### src/rtl/input_cond_pkg.sv
// Shared constants and sizing helpers for the DE2-115 KEY/SW input conditioner.
package input_cond_pkg;

    localparam int TICK_CYCLES_100M = 100000;
    localparam int STABLE_TICKS_DEF = 10;
    localparam int SYNC_STAGES_DEF  = 2;

    // Width of a counter that must hold the values 0..n-1 (never narrower than 1 bit).
    function automatic int cnt_width(input int n);
        if (n <= 2) begin
            return 1;
        end
        return $clog2(n);
    endfunction

endpackage

### src/rtl/debounce_bit.sv
// One input bit: synchroniser chain, tick-qualified stability counter and stable
// output register, with registered rise/fall pulses aligned to the output update.
module debounce_bit
    import input_cond_pkg::*;
#(
    parameter int SYNC_STAGES  = SYNC_STAGES_DEF,
    parameter int STABLE_TICKS = STABLE_TICKS_DEF,
    parameter bit RESET_LEVEL  = 1'b0
) (
    input  logic clk,
    input  logic reset_n,
    input  logic raw_i,
    input  logic tick_i,
    output logic q_o,
    output logic accept_o,
    output logic rise_o,
    output logic fall_o
);

    localparam int            CW     = cnt_width(STABLE_TICKS);
    localparam logic [CW-1:0] C_LAST = CW'(STABLE_TICKS - 1);

    logic [SYNC_STAGES-1:0] sync_q;
    logic                   s;
    logic                   q_q, q_d;
    logic [CW-1:0]          cnt_q, cnt_d;
    logic                   rise_q, rise_d;
    logic                   fall_q, fall_d;
    logic                   accept;

    assign s = sync_q[SYNC_STAGES-1];

    always_ff @(posedge clk or negedge reset_n) begin
        if (!reset_n) begin
            sync_q <= {SYNC_STAGES{RESET_LEVEL}};
        end else begin
            sync_q <= {sync_q[SYNC_STAGES-2:0], raw_i};
        end
    end

    // Any cycle where the synchronised level matches the output discards progress.
    always_comb begin
        q_d    = q_q;
        cnt_d  = cnt_q;
        rise_d = 1'b0;
        fall_d = 1'b0;
        accept = 1'b0;
        if (s == q_q) begin
            cnt_d = '0;
        end else if (tick_i) begin
            if (cnt_q == C_LAST) begin
                accept = 1'b1;
                q_d    = s;
                cnt_d  = '0;
                rise_d = s;
                fall_d = ~s;
            end else begin
                cnt_d = cnt_q + 1'b1;
            end
        end
    end

    always_ff @(posedge clk or negedge reset_n) begin
        if (!reset_n) begin
            q_q    <= RESET_LEVEL;
            cnt_q  <= '0;
            rise_q <= 1'b0;
            fall_q <= 1'b0;
        end else begin
            q_q    <= q_d;
            cnt_q  <= cnt_d;
            rise_q <= rise_d;
            fall_q <= fall_d;
        end
    end

    assign q_o      = q_q;
    assign accept_o = accept;
    assign rise_o   = rise_q;
    assign fall_o   = fall_q;

endmodule

### src/rtl/input_conditioner.sv
// Debounces DE2-115 KEY/SW pins for the button and switch PIOs, with press/change pulses.
// Build option INPUT_COND_AUTOREPEAT_EN adds per-key hold counters for auto-repeat presses.
module input_conditioner
    import input_cond_pkg::*;
#(
    parameter int N_KEY        = 4,
    parameter int N_SW         = 18,
    parameter int SYNC_STAGES  = SYNC_STAGES_DEF,
    parameter int TICK_CYCLES  = TICK_CYCLES_100M,
    parameter int STABLE_TICKS = STABLE_TICKS_DEF,
    parameter int REPEAT_DELAY = 500,
    parameter int REPEAT_RATE  = 100
) (
    input  logic             clk,
    input  logic             reset_n,
    input  logic [N_KEY-1:0] key_raw_i,
    input  logic [N_SW-1:0]  sw_raw_i,
    output logic [N_KEY-1:0] key_o,
    output logic [N_SW-1:0]  sw_o,
    output logic [N_KEY-1:0] key_press_o,
    output logic [N_SW-1:0]  sw_change_o,
    output logic             tick_o
);

    if (SYNC_STAGES < 2 || STABLE_TICKS < 2 || TICK_CYCLES < 2) begin : g_bad_cfg
        $error("input_conditioner: SYNC_STAGES, STABLE_TICKS and TICK_CYCLES must be >= 2");
    end
    if (REPEAT_RATE < 1 || REPEAT_RATE > REPEAT_DELAY) begin : g_bad_repeat
        $error("input_conditioner: REPEAT_RATE must be in 1..REPEAT_DELAY");
    end

    localparam int            PW     = cnt_width(TICK_CYCLES);
    localparam logic [PW-1:0] P_LAST = PW'(TICK_CYCLES - 1);

    logic [PW-1:0]    presc_q, presc_d;
    logic             tick;
    logic [N_KEY-1:0] key_acc, key_rise, key_fall;
    logic [N_SW-1:0]  sw_acc, sw_rise, sw_fall;
    logic             unused_bits;

    assign tick = (presc_q == P_LAST);

    always_comb begin
        presc_d = presc_q + 1'b1;
        if (tick) begin
            presc_d = '0;
        end
    end

    always_ff @(posedge clk or negedge reset_n) begin
        if (!reset_n) begin
            presc_q <= '0;
        end else begin
            presc_q <= presc_d;
        end
    end

    assign tick_o = tick;

    for (genvar i = 0; i < N_KEY; i++) begin : g_key
        debounce_bit #(
            .SYNC_STAGES  (SYNC_STAGES),
            .STABLE_TICKS (STABLE_TICKS),
            .RESET_LEVEL  (1'b1)
        ) u_db (
            .clk      (clk),
            .reset_n  (reset_n),
            .raw_i    (key_raw_i[i]),
            .tick_i   (tick),
            .q_o      (key_o[i]),
            .accept_o (key_acc[i]),
            .rise_o   (key_rise[i]),
            .fall_o   (key_fall[i])
        );
    end

    for (genvar i = 0; i < N_SW; i++) begin : g_sw
        debounce_bit #(
            .SYNC_STAGES  (SYNC_STAGES),
            .STABLE_TICKS (STABLE_TICKS),
            .RESET_LEVEL  (1'b0)
        ) u_db (
            .clk      (clk),
            .reset_n  (reset_n),
            .raw_i    (sw_raw_i[i]),
            .tick_i   (tick),
            .q_o      (sw_o[i]),
            .accept_o (sw_acc[i]),
            .rise_o   (sw_rise[i]),
            .fall_o   (sw_fall[i])
        );
    end

    assign sw_change_o = sw_rise | sw_fall;

`ifdef INPUT_COND_AUTOREPEAT_EN
    localparam int            HW       = cnt_width(REPEAT_DELAY + 1);
    localparam logic [HW-1:0] H_FIRE   = HW'(REPEAT_DELAY - 1);
    localparam logic [HW-1:0] H_RELOAD = HW'(REPEAT_DELAY - REPEAT_RATE);

    logic [N_KEY-1:0][HW-1:0] hold_q, hold_d;
    logic [N_KEY-1:0]         rep_q, rep_d;

    // Reloading to DELAY-RATE after each repeat makes later repeats REPEAT_RATE ticks apart.
    // A release accepted on this tick clears the counter without firing.
    always_comb begin
        hold_d = hold_q;
        rep_d  = '0;
        for (int i = 0; i < N_KEY; i++) begin
            if (key_o[i] || key_acc[i]) begin
                hold_d[i] = '0;
            end else if (tick) begin
                if (hold_q[i] == H_FIRE) begin
                    rep_d[i]  = 1'b1;
                    hold_d[i] = H_RELOAD;
                end else begin
                    hold_d[i] = hold_q[i] + 1'b1;
                end
            end
        end
    end

    always_ff @(posedge clk or negedge reset_n) begin
        if (!reset_n) begin
            hold_q <= '0;
            rep_q  <= '0;
        end else begin
            hold_q <= hold_d;
            rep_q  <= rep_d;
        end
    end

    assign key_press_o = key_fall | rep_q;
`else
    assign key_press_o = key_fall;
`endif

    assign unused_bits = ^{key_acc, key_rise, sw_acc};

endmodule

### config.mk
export PLATFORM = asap7
export DESIGN_NAME = input_conditioner
export DESIGN_NICKNAME = d
export VERILOG_FILES = /design/src/rtl/input_cond_pkg.sv /design/src/rtl/debounce_bit.sv /design/src/rtl/input_conditioner.sv
export SDC_FILE = /design/constraint.sdc
export NUM_CORES = 1
export LEC_CHECK = 0
export BUFFER_PORTS_ARGS = -buffer_cell BUFx4_ASAP7_75t_R
export CAP_MARGIN = 5
export CORE_AREA = 1 1 19.1 21.1
export CORNER = TC
export DETAILED_ROUTE_END_ITERATION = 7
export DIE_AREA = 0 0 20.1 22.1
export PLACE_DENSITY = 0.7
export SLEW_MARGIN = 10
export SYNTH_ARGS = -nofsm -noshare
export SYNTH_HDL_FRONTEND = slang
export SYNTH_HIERARCHICAL = 1
export SYNTH_MINIMUM_KEEP_SIZE = 0
export SYNTH_SLANG_ARGS = --single-unit
export TNS_END_PERCENT = 100
### constraint.sdc
# times in ps, capacitances in fF
create_clock -name clk -period 940 [get_ports clk]
set_input_delay 141 -clock clk [delete_from_list [all_inputs] [get_ports clk]]
set_output_delay 141 -clock clk [all_outputs]
set_load 0.5 [all_outputs]
==> results of run 1 <==
## per-stage QoR
step                power [mW]  hold slack, ps  instance area [um2]  worst slack [ps]  utilization (%)
floorplan               0.1763           46.63                162.8             235.5                -
global placement        0.1853           46.80                171.0             464.3            47.46
detailed placement      0.1854           46.91                171.0             457.6            47.46
CTS                     0.4305           43.76                178.5             372.0            49.53
global route            0.4413           39.24                178.5             355.4            49.53
finish                  0.4248           42.74                178.5             375.8            49.53
## critical path, delay by kind of cell, from the launching register on
family        cells  cell delay, ps
flops             1              76
buf+inv           2             109
simple gates      2             131
## where the power goes
group	switching (mW)	leakage (nW)	total, mW	internal (mW)
combinational	0.0141	97.5	0.0187	0.00453
sequential	0.00237	31.5	0.163	0.161
clock	0.0947	10.0	0.243	0.148
## layout by cell type, fill, tap and decap left out
cell and instances:
AND5x2 22, AND2x4 22, AO21x1 22, DFFASRHQNx1 211, OR3x1 6, BUFx8 33, NAND2x1 48, AND4x1 1
OA21x2 66, OAI21x1 4, OA211x2 45, INVx1 192, BUFx2 7, NOR2x1 45, BUFx10 4, XOR2x2 29
INVx3 24, AND3x1 25, AOI21x1 23, BUFx6f 2, OR5x1 2, XNOR2x2 23, OR2x2 21, BUFx4 70
OR4x2 22, TIEHIx1 211, OR4x1 30, AND2x2 27, AND3x2 40, BUFx3 2
## flip-flops by register name, summed over array words and instances (netlist names)
signal             count
presc_q               17
g_key.u_db/q_o         4
g_sw.u_db/fall_o      18
g_sw.u_db/rise_o      18
g_sw.u_db/q_o         18
g_key.u_db/sync_q      8
g_key.u_db/cnt_q      16
g_sw.u_db/sync_q      36
g_sw.u_db/cnt_q       72
g_key.u_db/fall_o      4
## worst min path at each step
stage	end	slack (ps)	cells after the start
finish	g_sw[12].u_db/sync_q[0]	43	1
detailed placement	g_key[0].u_db/sync_q[1]	47	1
global route	g_key[2].u_db/sync_q[0]	39	1
floorplan	g_key[0].u_db/sync_q[1]	47	1
global placement	g_sw[10].u_db/sync_q[1]	47	1
CTS	g_sw[13].u_db/sync_q[0]	44	1
## area by class of cell
type	instances	area, um2
Clock buffer	47	7.407
Clock inverter	1	0.07290
Fill cell	1764	181.9
Inverter	215	10.07
Multi-Input combinational cell	523	60.11
Sequential cell	211	79.99
Tap cell	148	4.316
Tie cell	211	9.229
Timing Repair Buffer	71	7.305
## routing by layer
metal	GRT usage [%]	vias to the layer above
M2	13.05	5069
M3	13.31	306
M6	0	0
M5	1.702	0
M4	1.684	86
M1	-	3514
M7	0	-
==> impl_results.md, run 1 <==
- Via count: 8975
- CTS tree: done
- Slew @ Worst Pin: 261.8 ps
- Layout Skew: 8.221 ps
- Mapped Cells: 997
- Final setup fails: 0
- Antenna cells: 0
- Max VDD drop: 0.0008607 V
- DIE AREA: 444.2 um2
- Routed Antenna Nets: 0
- Critical path arrival: 423 ps
- DRC Markers: 0
- Setup TNS: 0 ps
- Total GRT Usage: just over 6%
- Critical path peak fanout: 37
- Routability congestion estimate: 0.5273
- Grt total ovfl: 0
- Hold Crit Class: in2async
- Final WL: 2204 um
- Clock root buffer master: BUFx4
- Post-CTS Resized: 0
- Clock period minus worst slack: between 500 and 600 ps
- Mapped cell area: 154.6 um2
- RSZ-0062 raised after global routing: no
- Critical Path Source: presc_q[0]
- CTS Sinks: 211
- Drt via density: 6.289
- Die W: 20.10 um
- Clk Latency, worst-skew pair: 100 ps
- H-Tree Depth: 1
- Clock Path Buffers: 3
- Worst path max stage delay: 76 ps
- Max Cap Violations: 0
- Layout net count: 1284
- Pin count of the biggest net entering global routing: 85
- # Post-CTS Setup Buffers: 0
- Final period utilization: about 60%
- R2R depth: 8
- Syn avg cell area: ~0.16 um2
- Crit path launch type: flip-flop
- Starting Density: 42.90%
- First-pass GRT wire length: approximately 3700 um
- Routed wl M4: around 150 um
- Critical path's slowest cell: DFFASRHQNx1
- Core area: 360.4 um2
- Pleak: 139.0 nW
- WS Path Type: reg2out
- Synthesis Warnings: 54
- Layout cell share with drive strength beyond 1: 35.89%
- Worst setup EP type: output port
- # hold bufs at CTS: 0
- Pins Over Slew Limit: 0
- Layout Cells excl Fill: 1427
- Num CTS Buffers: 27
- PortBufs: 68
- Vias in the first global route: between 8000 and 9000
- Clock slew at reported path FFs: between 10 and 15 ps
- FF-to-FF End: g_sw[5].u_db/cnt_q[3]
- Pwr dens: roughly 2400 mW/mm2
- M3 Routed Length: 1154 um
- Dpl hpwl: 1484 um
- Top sig layer: M5
- Number of I/O pins: 69
- Slew HR: 18.19%
- Status: completed
- F_max: 1772 MHz
- WP data required: ~800 ps
- Critical path capture point: tick_o
- TritonRoute pass-1 iters: 4
- # rows: 74
- DR WL/cell: approximately 1.5 um
- Register-to-register setup slack: 399 ps
- Die Ht: 22.10 um
- Post-Place Cells: 1379
- Hold Vio Cnt, Final: 0
- M2 Routed Length: 828 um
- Area grow syn2layout: 15.46%
- Iter 0 DRT Violations: 212
- Worst r2r src: presc_q[0]
- Critical-path cell list: OR5x1 -> OR3x1 -> INVx3 -> BUFx4
Power figures use the tool's default switching activity.
==> run 2, diff against run 1 <==
clock period = 542 ps   (was 940 ps; I/O delays follow)
==> run 2 against run 1 <==
  * Hold slack got worse by 31 ps
  * Final cell count increased by 3.4%
  * Die area unchanged
  * Via count increased by 1.9%
  * First-iteration DRC count decreased by 14%
  * Final area increased by 1.9%
  * Flip-flop and latch count unchanged
  * Worst setup slack got worse by 350 ps
  * Sequential power increased by 74%
  * Critical path type unchanged
  * Largest cell class unchanged
==> impl_results.md, run 2 (synthesis results as in run 1) <==
- PortBufs: 68 (unchanged)
- Drt via density: 6.199 (-1.4%)
- Die W: 20.10 um (unchanged)
- Final WL: 2258 um (+2.5%)
- Largest Register: g_sw.u_db/cnt_q
- Clock root buffer master: BUFx4
- CTS Sinks: 211 (unchanged)
- WP data required: 461 ps (-338 ps)
- Status: completed
- Setup TNS: 0 ps (unchanged)
- DIE AREA: 444.2 um2 (unchanged)
- Antenna cells: 0 (unchanged)
- Total chip power: 0.7216 mW (+70%)
- Pleak: 142.8 nW (+2.7%)
- Pwr dens: 3966 mW/mm2 (+67%)
- Post-layout util: 50.49% (+0.95 points)
- F_max: 1926 MHz
- Pins Over Slew Limit: 0 (unchanged)
- Worst setup EP type: output port
- Max FFs per register: 72 (unchanged)
- CTS tree: done
- Num CTS Buffers: 27 (unchanged)
- Layout net count: 1333 (+3.8%)
- Area grow syn2layout: 17.68%
- DR WL/cell: 1.530 um (-0.95%)
- Total GRT Usage: 6.217% (+0.11 points)
- Hold Crit Class: in2async
- Slew @ Worst Pin: 265.8 ps (+4.010 ps)
- DRC Markers: 0 (unchanged)
- Critical path arrival: 438 ps (+15 ps)
- Clk Latency, worst-skew pair: 101 ps (about the same)
- Most frequent cells in the layout: 211 x DFFASRHQNx1, 211 x TIEHIx1, 192 x INVx1
- Crit path launch type: flip-flop
- Via count: 9150 (+1.9%)
- Vias in the first global route: 8634 (+2.2%)
- Number of I/O pins: 69 (unchanged)
- Slew HR: 16.94% (-1.3 points)
- Clock slew at reported path FFs: 16 ps (about the same)
- Grt total ovfl: 0 (unchanged)
- Pin count of the biggest net entering global routing: 107 (+26%)
- First-pass GRT wire length: 3817 um (+1.9%)
- DP Worst Slack: 101.9 ps (-355.7 ps)
- # fillers: 1752 (-0.68%)
- # rows: 74 (unchanged)
- Layout Cells excl Fill: 1476 (+3.4%)
- Final setup fails: 0 (unchanged)
- Clock period minus worst slack: between 500 and 600 ps
- Setup ws final: 22.67 ps (-353.1 ps)
- Routability congestion estimate: 0.5337 (+1.2%)
- Max VDD drop: 0.001408 V (+64%)
- Layout Skew: 8.016 ps (-0.2051 ps)
- Starting Density: 42.90% (unchanged)
- Routed Antenna Nets: 0 (unchanged)
- RSZ-0062 raised after global routing: no
- Design area: 181.9 um2 (+1.9%)
- Post-Place Cells: 1381 (+0.15%)
- Clock Path Buffers: 3 (unchanged)
- TritonRoute pass-1 iters: 3 (-1)
- WS Path Type: reg2out
- Iter 0 DRT Violations: 182 (-14%)
- Max Cap Violations: 0 (unchanged)
- Biggest regs: g_sw.u_db/cnt_q (72), g_sw.u_db/sync_q (36)
- Dpl hpwl: 1523 um (+2.6%)
- Critical path peak fanout: 46 (+24%)
- Hold Vio Cnt, Final: 0 (unchanged)
- Fin Hold WS: 11.77 ps (-30.96 ps)
- Final period utilization: 95.82%
- Core area: 360.4 um2 (unchanged)
- Placed cell area: 171.4 um2 (+0.20%)
- Die Ht: 22.10 um (unchanged)
- H-Tree Depth: 1 (unchanged)
- Layout cell share with drive strength beyond 1: 38.33% (+2.4 points)
==> run 2: timing repair <==
action                     in CTS  in global routing
gates resized for setup         1                  3
hold endpoints to repair       22                 32
cloned                          0                  0
setup endpoints to repair       1                  1
setup buffers                   0                  2
pin swaps                       0                  1
hold buffers                   26                 19
==> run 2: final cells by class <==
type	instances	area (um2)	share of cell area, %
clock inverter	2	0.1895	0.1042
clock buffer	46	6.867	3.774
tap	148	4.316	2.372
inverter	215	10.12	5.561
tie	211	9.229	5.073
timing repair buffer	120	11.11	6.106
sequential	211	79.99	43.96
multi-input combinational	523	60.13	33.05
==> run 2: critical path, cell delays in order (launching register included) <==
cell and delay [ps]:
DFFASRHQNx1 74, OR4x1 43, OR4x1 38, OR3x2 50, INVx6 30, BUFx10 46, BUFx4 38
==> run 2: final timing paths <==
kind	startpoint	endpoint	slack [ps]	cells after the start
max in group asynchronous	reset_n	g_sw[16].u_db/fall_o	381	3
min reg2reg	g_sw[12].u_db/sync_q[0]	g_sw[12].u_db/sync_q[1]	43	1
max reg2reg	presc_q[9]	g_sw[6].u_db/cnt_q[3]	118	9
max	presc_q[9]	tick_o	23	6
min in group clk	sw_raw_i[8]	g_sw[8].u_db/sync_q[0]	23	3
min	reset_n	g_key[3].u_db/cnt_q[3]	12	2
==> run 2: per-layer routing <==
metal	vias to the layer above	wire (um)	track usage (%)
M1	3612	-	-
M2	5159	862	13.57
M3	305	1158	13.27
M4	74	161	1.658
M5	0	75	1.877
M6	0	0	0
M7	-	0	0
==> run 2: power breakdown <==
| part | leakage [nW] | internal (mW) | switching (mW) |
|---|---|---|---|
| Combinational | 102 | 0.0122 | 0.0256 |
| Clock | 9.29 | 0.237 | 0.164 |
| Sequential | 31.5 | 0.278 | 0.00416 |
==> run 3, diff against run 2 <==
BUFFER_PORTS_ARGS = -buffer_cell BUFx2_ASAP7_75t_R   (was -buffer_cell BUFx4_ASAP7_75t_R)
PLACE_DENSITY = default   (was 0.7)
==> run 3 against run 2 <==
  * Flip-flop and latch count unchanged
  * First-iteration DRC count shrank 38%
  * Power decreased by 3.4%
  * Non-clock buffer count shrank 2
  * Highest routed layer unchanged
==> impl_results.md, run 3 (synthesis results as in run 1) <==
- Seq pwr share: 40.5% (+1.3 points)
- Net Switching: 0.1890 mW (-2.7%)
- Routability congestion estimate: 0.5280 (-1.1%)
- Vias in the first global route: 8495 (-1.6%)
- # Post-CTS Setup Buffers: 0 (unchanged)
- Clock slew at reported path FFs: 15 ps (about the same)
- Pins Over Slew Limit: 0 (unchanged)
- Core area: 360.4 um2 (unchanged)
- WS Path Type: reg2out
- PortBufs: 68 (unchanged)
- # fillers: 1868 (+6.6%)
- WP data required: 461 ps (about the same)
- Clock power frac: 54.3% (-1.3 points)
- Routed Antenna Nets: 0 (unchanged)
- Net Sw Frac: 27.10% (+0.18 points)
- Post-layout util: 49.77% (-0.72 points)
- DR WL/cell: 1.483 um (-3.0%)
- Antenna cells: 0 (unchanged)
- Final setup fails: 0 (unchanged)
- H-Tree Depth: 1 (unchanged)
- Critical path peak fanout: 31 (-33%)
- Layout Skew: 8.439 ps (+0.4230 ps)
- Max Cap Violations: 0 (unchanged)
- RSZ-0062 raised after global routing: no
- Layout cell share with drive strength beyond 1: 38.11% (-0.22 points)
- Clock Path Buffers: 3 (unchanged)
- Worst r2r src: presc_q[9]
- Final period utilization: 95.22% (-0.59 points)
- Setup TNS: 0 ps (unchanged)
- Drt via density: 6.107 (-1.5%)
- # rows: 74 (unchanged)
- Critical Path Source: presc_q[0]
- Die W: 20.10 um (unchanged)
- F_max: 1938 MHz (+0.62%)
- Area grow syn2layout: 16.00%
- Area occupied by registers: 79.99 um2 (unchanged)
- Critical path capture point: tick_o
- R2R depth: 9 (unchanged)
- Starting Density: 42.90% (unchanged)
- Number of I/O pins: 69 (unchanged)
- Final WL: 2185 um (-3.2%)
- Clk Latency, worst-skew pair: 100 ps (about the same)
- DRC Markers: 0 (unchanged)
- Critical path arrival: 435 ps (-3 ps)
- Register-to-register setup slack: 111 ps (-7 ps)
- CTS tree: done
- Max VDD drop: 0.001348 V (-4.3%)
- Area occupied by multi-input gates: 60.11 um2 (about the same)
- Comb power frac: 5.2% (about the same)
- Worst setup EP type: output port
- Largest Register: g_sw.u_db/cnt_q
- Layout net count: 1331 (-0.15%)
- TritonRoute pass-1 iters: 4 (+1)
- Pleak: 136.1 nW (-4.7%)
- Dpl hpwl: 1482 um (-2.7%)
- Slew HR: 46.97% (+30 points)
- CTS Sinks: 211 (unchanged)
- Total GRT Usage: 6.133% (-0.084 points)
- Slew @ Worst Pin: 169.7 ps (-96.10 ps)
- Biggest regs: g_sw.u_db/cnt_q (72), g_sw.u_db/sync_q (36)
- Crit path launch type: flip-flop
- Total chip power: 0.6974 mW (-3.4%)
- DIE AREA: 444.2 um2 (unchanged)
- Via count: 8995 (-1.7%)
- Clock period minus worst slack: 516.1 ps (-3.219 ps)
- Max FFs per register: 72 (unchanged)
- Pwr dens: 3889 mW/mm2 (-2.0%)
- Num CTS Buffers: 27 (unchanged)
- Pin count of the biggest net entering global routing: 82 (-23%)
- Most frequent cells in the layout: 211 x DFFASRHQNx1, 211 x TIEHIx1, 192 x INVx1
- Hold Vio Cnt, Final: 0 (unchanged)
- Grt total ovfl: 0 (unchanged)
- First-pass GRT wire length: 3780 um (-0.97%)
- Die Ht: 22.10 um (unchanged)
- Int Pwr: 0.5083 mW (-3.6%)
- Iter 0 DRT Violations: 113 (-38%)
- Clock root buffer master: BUFx4
- FF-to-FF End: g_key[3].u_db/cnt_q[3]
- Status: completed
- Hold Crit Class: in2async
run 3: cell types whose count changed in the layout (fill, tap and decap cells not counted), sizes merged:
cell	change
BUF	-2
INV	-1
run 3: how the worst min path moves through the flow:
| stage | endpoint | slack (ps) | cells after the start |
|---|---|---|---|
| after floorplan | g_key[0].u_db/sync_q[1] | 47 | 1 |
| after global placement | g_sw[5].u_db/sync_q[1] | 47 | 1 |
| after detailed placement | g_sw[7].u_db/sync_q[1] | 47 | 1 |
| after CTS | g_sw[8].u_db/sync_q[0] | 11 | 3 |
| after global routing | g_sw[14].u_db/sync_q[0] | 7 | 3 |
| final | g_key[3].u_db/cnt_q[3] | 14 | 2 |
run 3: critical path, stage by stage (launching register included):
cell and delay (ps):
DFFASRHQNx1 75, OR5x1 74, OR3x1 59, INVx4 43, BUFx6f 42, BUFx2 30
run 3: per-stage QoR:
stage,instances,hold slack (ps),setup WS (ps),instance area (um2)
finish,1473,14.22,25.89,179.3
global route,1473,7.490,5.815,179.3
CTS,1473,10.72,15.11,179.3
detailed placement,1381,47.11,112.0,169.5
global placement,1381,46.70,120.3,169.5
floorplan,1185,46.63,27.15,162.8
run 3: cell type report:
type	count	share of cell area (%)
clock buffers	46	3.626
clock inverters	1	0.04065
inverters	215	5.626
multi-input cells	523	33.52
flip-flops and latches	211	44.60
well taps	148	2.406
tie cells	211	5.146
repair buffers	118	5.040
run 3: per-layer routing:
metal  share of wire [%]  wire, um  up-vias  GRT usage [%]
M7                     0         0        -              0
M3                    50      1090      257          12.59
M2                    40       881     5058          14.15
M1                     -         -     3607              -
M6                     0         0        0              0
M4                   6.8       149       73          1.667
M5                   3.0        65        0          1.665
run 3: repair_timing:
action / 4_1_cts / 5_1_grt
setup endpoints to repair: 0 / 1
hold buffers: 45 / 0
endpoints found under the hold margin: 48 / 0
gates resized for setup: 0 / 1
run 3: power by group through the flow:
stage                     Sequential (mW)  Clock (mW)  Combinational, mW
final                               0.283       0.378             0.0362
after global routing                0.283       0.405             0.0394
after CTS                           0.283       0.389             0.0363
after detailed placement            0.289           0             0.0309
after global placement              0.289           0             0.0309
after floorplan                     0.289           0             0.0170
